--- src/rtl/box_region_scanner.sv ---
// Raster scan of the pixels inside a latched selection box.
// Emits one coordinate/address beat per pixel over a valid/ready stream.
module box_region_scanner #(
    parameter int unsigned IMAGE_WIDTH  = 1080,
    parameter int unsigned IMAGE_HEIGHT = 1920,
    parameter int unsigned COORD_W      = 11,
    parameter int unsigned ADDR_W       = 21,
    parameter int unsigned CNT_W        = 22
) (
    input  logic               clk,
    input  logic               rst,
    input  logic               start,
    input  logic               abort,
    input  logic [COORD_W-1:0] x1,
    input  logic [COORD_W-1:0] y1,
    input  logic [COORD_W-1:0] x2,
    input  logic [COORD_W-1:0] y2,
    output logic               pix_valid,
    input  logic               pix_ready,
    output logic [COORD_W-1:0] pix_x,
    output logic [COORD_W-1:0] pix_y,
    output logic [ADDR_W-1:0]  pix_addr,
    output logic               pix_last,
    output logic               busy,
    output logic               done,
    output logic [CNT_W-1:0]   pix_count
);

    typedef enum logic [1:0] {IDLE, SETUP, SCAN, DONE} state_t;

    localparam logic [COORD_W-1:0] XMAX     = COORD_W'(IMAGE_WIDTH - 1);
    localparam logic [COORD_W-1:0] YMAX     = COORD_W'(IMAGE_HEIGHT - 1);
    localparam logic [ADDR_W-1:0]  ROW_STEP = ADDR_W'(IMAGE_WIDTH);

    state_t             state;
    logic [COORD_W-1:0] bx1, by1, bx2, by2;
    logic [COORD_W-1:0] xs_r, xe_r, ye_r;
    logic [ADDR_W-1:0]  row_base;

    // Box normalisation from the latched corners (used in SETUP)
    logic [COORD_W-1:0] nxs, nxe, nys, nye, nxe_raw, nye_raw;
    logic [ADDR_W-1:0]  setup_base;
    logic               box_empty;

    always_comb begin
        nxs        = (bx1 < bx2) ? bx1 : bx2;
        nxe_raw    = (bx1 < bx2) ? bx2 : bx1;
        nys        = (by1 < by2) ? by1 : by2;
        nye_raw    = (by1 < by2) ? by2 : by1;
        nxe        = (nxe_raw > XMAX) ? XMAX : nxe_raw;
        nye        = (nye_raw > YMAX) ? YMAX : nye_raw;
        box_empty  = (nxs > XMAX) || (nys > YMAX);
        setup_base = ADDR_W'(nys) * ROW_STEP;
    end

    // Next raster position after an accepted beat; row wrap uses an add, not a multiply
    logic [COORD_W-1:0] step_x, step_y;
    logic [ADDR_W-1:0]  step_addr, step_base;
    logic               step_last;
    logic               fire;

    always_comb begin
        step_x    = pix_x;
        step_y    = pix_y;
        step_addr = pix_addr;
        step_base = row_base;
        if (pix_x < xe_r) begin
            step_x    = pix_x + COORD_W'(1);
            step_addr = pix_addr + ADDR_W'(1);
        end else begin
            step_x    = xs_r;
            step_y    = pix_y + COORD_W'(1);
            step_base = row_base + ROW_STEP;
            step_addr = row_base + ROW_STEP + ADDR_W'(xs_r);
        end
        step_last = (step_x == xe_r) && (step_y == ye_r);
        fire      = pix_valid && pix_ready;
    end

    always_ff @(posedge clk or negedge rst) begin
        if (!rst) begin
            state     <= IDLE;
            bx1       <= '0;
            by1       <= '0;
            bx2       <= '0;
            by2       <= '0;
            xs_r      <= '0;
            xe_r      <= '0;
            ye_r      <= '0;
            row_base  <= '0;
            pix_valid <= 1'b0;
            pix_x     <= '0;
            pix_y     <= '0;
            pix_addr  <= '0;
            pix_last  <= 1'b0;
            busy      <= 1'b0;
            done      <= 1'b0;
            pix_count <= '0;
        end else begin
            done <= 1'b0;
            case (state)
                IDLE: begin
                    if (start) begin
                        bx1       <= x1;
                        by1       <= y1;
                        bx2       <= x2;
                        by2       <= y2;
                        pix_count <= '0;
                        busy      <= 1'b1;
                        state     <= SETUP;
                    end
                end
                SETUP: begin
                    if (abort) begin
                        busy  <= 1'b0;
                        state <= IDLE;
                    end else if (box_empty) begin
                        busy  <= 1'b0;
                        done  <= 1'b1;
                        state <= DONE;
                    end else begin
                        xs_r      <= nxs;
                        xe_r      <= nxe;
                        ye_r      <= nye;
                        pix_x     <= nxs;
                        pix_y     <= nys;
                        row_base  <= setup_base;
                        pix_addr  <= setup_base + ADDR_W'(nxs);
                        pix_last  <= (nxs == nxe) && (nys == nye);
                        pix_valid <= 1'b1;
                        state     <= SCAN;
                    end
                end
                SCAN: begin
                    if (fire) begin
                        pix_count <= pix_count + CNT_W'(1);
                    end
                    if (abort) begin
                        pix_valid <= 1'b0;
                        pix_last  <= 1'b0;
                        busy      <= 1'b0;
                        state     <= IDLE;
                    end else if (fire) begin
                        if (pix_last) begin
                            pix_valid <= 1'b0;
                            pix_last  <= 1'b0;
                            busy      <= 1'b0;
                            done      <= 1'b1;
                            state     <= DONE;
                        end else begin
                            pix_x    <= step_x;
                            pix_y    <= step_y;
                            pix_addr <= step_addr;
                            row_base <= step_base;
                            pix_last <= step_last;
                        end
                    end
                end
                DONE: begin
                    state <= IDLE;
                end
                default: begin
                    state <= IDLE;
                end
            endcase
        end
    end

endmodule

--- config.mk ---
export PLATFORM = asap7
export DESIGN_NAME = box_region_scanner
export DESIGN_NICKNAME = d
export VERILOG_FILES = /design/src/rtl/box_region_scanner.sv
export SDC_FILE = /design/constraint.sdc
export NUM_CORES = 1
export LEC_CHECK = 0
export BUFFER_PORTS_ARGS = -buffer_cell BUFx2_ASAP7_75t_R
export CAP_MARGIN = 20
export CORE_ASPECT_RATIO = 1.5
export CORE_UTILIZATION = 50
export CORNER = WC
export CTS_BUF_LIST = BUFx4_ASAP7_75t_R BUFx8_ASAP7_75t_R BUFx16f_ASAP7_75t_R
export DETAILED_ROUTE_END_ITERATION = 6
export GPL_TIMING_DRIVEN = 0
export MAX_ROUTING_LAYER = M5
export PLACE_DENSITY = 0.81
export SYNTH_ARGS = -nofsm -noshare
export SYNTH_HDL_FRONTEND = slang
export SYNTH_SLANG_ARGS = --single-unit
--- constraint.sdc ---
# times in ps, capacitances in fF
create_clock -name clk -period 2670 [get_ports clk]
set_input_delay 133.5 -clock clk [delete_from_list [all_inputs] [get_ports clk]]
set_output_delay 133.5 -clock clk [all_outputs]
set_load 1 [all_outputs]
# After elaboration in Yosys (flattened, before gate mapping)
# Cells that the tools add are included.
[op_classes]
add_sub_neg = 7
multipliers = 1
n_lt_le_gt_ge = 7
eq_ne = 17
mux = 66
bitwise = 2
n_reduce_logical = 17
[ops]
columns = ["op", "count"]
rows = [
  ["$mux W21", 12],
  ["$mux W11", 18],
  ["$pmux W21 S2", 2],
  ["$eq A11 B11 Y1", 4],
  ["$gt A11 B11 Y1 const B", 4],
  ["$mux W22", 2],
  ["$pmux W11 S2", 2],
  ["$pmux W22 S2", 1],
  ["$add A21 B11 Y21", 2],
  ["$lt A11 B11 Y1", 3],
  ["$add A11 B1 Y11 const B", 2],
  ["$add A22 B1 Y22 const B", 1],
  ["$add A21 B1 Y21 const B", 1],
  ["$add A21 B11 Y21 const B", 1],
  ["$mux W1", 19],
  ["$mul A11 B8 Y18 const B", 1],
  ["$ne A2 B2 Y1 const B", 7],
  ["$mux W2", 5],
  ["$reduce_and A5 Y1", 2],
  ["$ne A3 B3 Y1 const B", 3],
  ["$reduce_and A3 Y1", 3],
  ["$pmux W2 S4", 1],
  ["$reduce_and A7 Y1", 1],
  ["$pmux W1 S2", 3],
  ["12 further kinds", 17],
]
[totals]
reg_bits = 169
inputBits = 49
output_inout_bits = 69
word_cells = 134

# Longest topological paths before layout
[depth]
depth_word = 9
depth_mapped = 27
depth_no_buf = 23

# Least setup slack after synthesis
# OpenSTA, ideal clock, no wires.
[synth_timing]
path_kind = "register to register"
from = "reg by2[10]"
to = "reg pix_addr[20]"
setup_ps = 34.1
arrival_ps = 1429.7
t_required_ps = 2635.9
path_slack_ps = 1206.2
stages_incl_launch_ff = 28
n_path_buf = 4
period_less_slack_ps = 1463.8
cell_sequence = "DFFASRHQNx1 -> BUFx6f -> XOR2x1 -> OR3x1 -> OR3x1 -> OR3x1 -> BUFx6f -> AND3x1 -> BUFx3 -> AND2x2 -> AO21x1 -> BUFx2 -> XOR2x2 -> FAx1 -> FAx1 -> INVx1 -> XNOR2x2 -> AND2x2 -> OA211x2 -> OR4x1 -> OR3x1 -> OA211x2 -> AO221x2 -> XOR2x2 -> AND4x1 -> AND4x1 -> OA21x2 -> OA22x2"
[synth_via]
elab_chain_len = 7
elab_cells_between_ends = 11
cone_classes = "1 x add/sub; 1 x mul; 2 x order compare; 1 x eq/ne; 4 x mux; 2 x reduce/logical"
[synth_rtl]
columns = ["item", "line_no", "text"]
rows = [
  ["from (decl)", "36", "logic [COORD_W-1:0] bx1, by1, bx2, by2;"],
  ["from (signal assigned)", "107", "by2 <= y2;"],
  ["$lt A11 B11 Y1", "48", "nys = (by1 < by2) ? by1 : by2;"],
  ["$mux W11 *", "48", ""],
  ["$mul A11 B8 Y18", "53", "setup_base = ADDR_W'(nys) * ROW_STEP;"],
  ["$add A21 B11 Y21", "128", "pix_addr <= setup_base + ADDR_W'(nxs);"],
  ["$mux W21", "117", "end else if (box_empty) begin"],
  ["$mux W21", "114", "if (abort) begin"],
  ["$pmux W21 S2", "101", "case (state)"],
  ["to (signal assigned)", "128", ""],
  ["to (signal assigned)", "153", "pix_addr <= step_addr;"],
  ["to (decl)", "22", "output logic [ADDR_W-1:0] pix_addr,"],
]
# Mark *: on every way between the ends. The rest lies on a longest branch, timed or not. The select of a mux whose other input is x is not followed.
# A chain may end at the register's enable or synchronous reset.

# Worst setup path in the final report
[layout_timing]
from = "reg by1[8]"
to = "reg pix_addr[20]"
[layout_via]
elab_chain_len = 7
elab_cells_between_ends = 11
cone_classes = "1 x add/sub; 1 x mul; 2 x order compare; 1 x eq/ne; 4 x mux; 2 x reduce/logical"
[layout_rtl]
columns = ["item", "line_no", "text"]
rows = [
  ["from (decl)", "36", ""],
  ["from (signal assigned)", "105", "by1 <= y1;"],
  ["$lt A11 B11 Y1", "48", ""],
  ["$mux W11 *", "48", ""],
  ["$mul A11 B8 Y18", "53", ""],
  ["$add A21 B11 Y21", "128", ""],
  ["$mux W21", "117", ""],
  ["$mux W21", "114", ""],
  ["$pmux W21 S2", "101", ""],
]
# Marked as above.

==> flow_metrics.env <==
export IMPL_ys_top_cells_by_area="DFFASRHQNx1 (29%), XNOR2x2 (8.0%), AO21x1 (7.1%)"
export IMPL_cts_buffers=17
export IMPL_yosys_warnings=1
export IMPL_grt_max_degree=70
export IMPL_wl_mm=5.615
export IMPL_netlist_area_leader_share=0.2894
export IMPL_final_hold_violation_count=0
export IMPL_synth_seq_cells=166
export IMPL_gp_congestion=0.7263
export IMPL_fp_row_count=94
export IMPL_syn_inst=1692
export IMPL_vias_per_cell=7.905
export IMPL_avgRoutedWirePerCell_um=2.557
export IMPL_critPathLaunch="by1[8]"
export IMPL_fp_dieH_um=27.54
export IMPL_max_cap_violations=0
export IMPL_critPathCaptureType="flop"
export IMPL_grt_pass1_wl_mm=8.436
export IMPL_initial_core_util=0.5053
export IMPL_port_buffers=117
export IMPL_core_area_um2=430.3
export IMPL_dp_cells=2164
export IMPL_dp_hpwl_mm=4.441
export IMPL_vias=17360
export IMPL_synthAdderAreaFrac=0.02521
export IMPL_layout_drive_gt1_share=0.3860
export IMPL_netlist_area_um2=217.5
export IMPL_layout_nets=2058
export IMPL_cts_sinks=166
export IMPL_rsz0062_at_grt="no"
export IMPL_synth_xor_area_frac=0.1102
export IMPL_overflow=0
export IMPL_top_layer="M5"
export IMPL_areaGrowthSynthToFinish_pct=13.21
export IMPL_diodes=0
export IMPL_clk_latency_ps=123
export IMPL_rr_startpoint="by1[8]"
export IMPL_synth_area_per_cell_um2=0.1285
export IMPL_route_m4_wl_um=610
export IMPL_drtAntennaViolNets=0
export IMPL_yosys_cell_count_top_type="INVx1"
export IMPL_dieArea_um2=524.0
export IMPL_max_clock_path_buffers=2
export IMPL_fp_dieW_um=19.03
export IMPL_cts_root_buf="BUFx8"
export IMPL_ys_flop_type="DFFASRHQNx1"
export IMPL_tightest_slew_ps=314.9
export IMPL_cts_tree="built"
export IMPL_worst_ep_arrival_time_ps=1694
export IMPL_path_clk_slew_ps=20
export IMPL_period_needed_ps=1614
export IMPL_m2Wirelength_mm=1.733
export IMPL_synth_comb_area_leader="compound AO/OA/AOI/OAI gates"
export IMPL_required_ps=2750
export IMPL_fmax_mhz=619.5
export IMPL_h_tree_depth=4
export IMPL_drt_iter0_markers=439
export IMPL_worst_path_max_fanout=10
export IMPL_path_class="flop to flop"
export IMPL_status="finished clean"
export IMPL_cts_hold_buffers=0
export IMPL_tns_ps=0
export IMPL_grt_pass1_vias=15619
export IMPL_report_final_setup_viol=0
export IMPL_drcViolationCount=0
export IMPL_max_stage_delay_ps=135
export IMPL_synthArstFlopShare=1.000
export IMPL_cp_slowest_cell="FAx1"
export IMPL_slew_viol_final=0
export IMPL_cp_start_kind="flop"
export IMPL_cts_setup_buffers=0
export IMPL_io_pins=118
export IMPL_first_pass_iters=4
export IMPL_skew_ps=17.55
export IMPL_synth_top_area_cell="DFFASRHQNx1"
export IMPL_slew_headroom=0.01586
export IMPL_post_cts_resized=0
export IMPL_yosys_area_share_simple=0.2265
export IMPL_min_path_type="input port to async pin"
export IMPL_fin_crit_sh=0.6046
export IMPL_synth_distinct_cells=56
export IMPL_grt_usage=0.1666
export IMPL_synth_compound_area_frac=0.2703
export IMPL_cpMostUsedCell="OR3x1"
export IMPL_netlist_top_cells_count="INVx1 (180), AO21x1 (177), DFFASRHQNx1 (166), AND2x2 (120), XNOR2x2 (108)"
export IMPL_fin_cells=2196
export IMPL_ys_seq_area_frac=0.2894
export IMPL_wl_m3_mm=3.042
## worst paths after layout
check | end | slack (ps) | cells after the start
worst max register to register | pix_addr[20] | 1056 | 26
worst min-delay path | pix_addr[3] | 16 | 1
min in group clk | bx2[6] | 41 | 2
worst min register to register | busy | 85 | 1
worst max-delay path | pix_addr[20] | 1056 | 26
max in group asynchronous | by2[5] | 2427 | 3
## kinds of logic after synthesis
family | Yosys count
AND/OR/NAND/NOR | 538
AO/OA/AOI/OAI | 510
buffers and inverters | 294
flip-flops | 166
XOR/XNOR | 149
adder cells (fa/ha/maj) | 34
other | 1
## stage by stage
stage	area, µm²	hold WS, ps	worst slack, ps	util
after floorplan	224.7	79.84	1206	-
after CTS	246.2	18.93	1077	0.5721
final	246.2	15.55	1056	0.5721
after global placement	238.7	83.18	1106	0.5546
after global routing	246.2	19.94	1028	0.5721
after detailed placement	239.7	83.52	1088	0.5569
## cells in the final DEF, fill, tap and decap left out, drive strengths merged, types with 14 or more instances in the layout
| cell | Yosys | layout |
|---|---|---|
| OR2 | 44 | 44 |
| OA21 | 63 | 63 |
| OA211 | 66 | 66 |
| AO22 | 16 | 16 |
| INV | 183 | 196 |
| TIEHI | 1 | 166 |
| NOR2 | 64 | 64 |
| FA | 14 | 14 |
| DFFASRHQN | 166 | 166 |
| AO221 | 14 | 14 |
| OR5 | 15 | 15 |
| XOR2 | 37 | 37 |
| AO21 | 177 | 177 |
| MAJ | 20 | 20 |
| AOI21 | 46 | 46 |
| NAND2 | 82 | 82 |
| XNOR2 | 112 | 112 |
| BUF | 111 | 249 |
| OAI21 | 45 | 45 |
| AND4 | 21 | 21 |
| OR4 | 28 | 28 |
| OR3 | 85 | 85 |
| AND2 | 122 | 122 |
| AND3 | 64 | 64 |
| AO32 | 14 | 14 |
## sequential cells by signal, summed over array words and instances (netlist names), 2 cells and up
register / cells
pix_count: 22
pix_addr: 21
row_base: 18
bx1: 11
bx2: 11
by1: 11
by2: 11
pix_x: 11
pix_y: 11
xe_r: 11
xs_r: 11
ye_r: 11
state: 2
## critical path: cells and delay by family, from the launching register on
kind            cells  cell delay [ps]
xor+xnor            4              258
compound gates      6              282
flops               1              125
buf+inv             4              184
fa+ha+maj           2              224
simple gates       10              492
## per-layer routing
metal  global-route usage  vias to the layer above
M1                      -                     6272
M2                 0.2627                     9553
M3                 0.2908                     1366
M4                0.02532                      169
M5                0.03782                        0
M6                      -                        0
M7                      -                        -
## final cells by class
type                    count  area [µm²]
plain buffers             111       8.938
well taps                 188       5.482
flip-flops and latches    166       62.93
inverters                 183       8.077
fillers                  2185       184.2
repair buffers            119       9.506
tie cells                 166       7.261
clock buffers              19       5.511
clock inverters            13       1.006
multi-input cells        1231       137.5
Power is not shown: default switching activity piles up to over one toggle a cycle in this logic, so the estimate is an artifact.
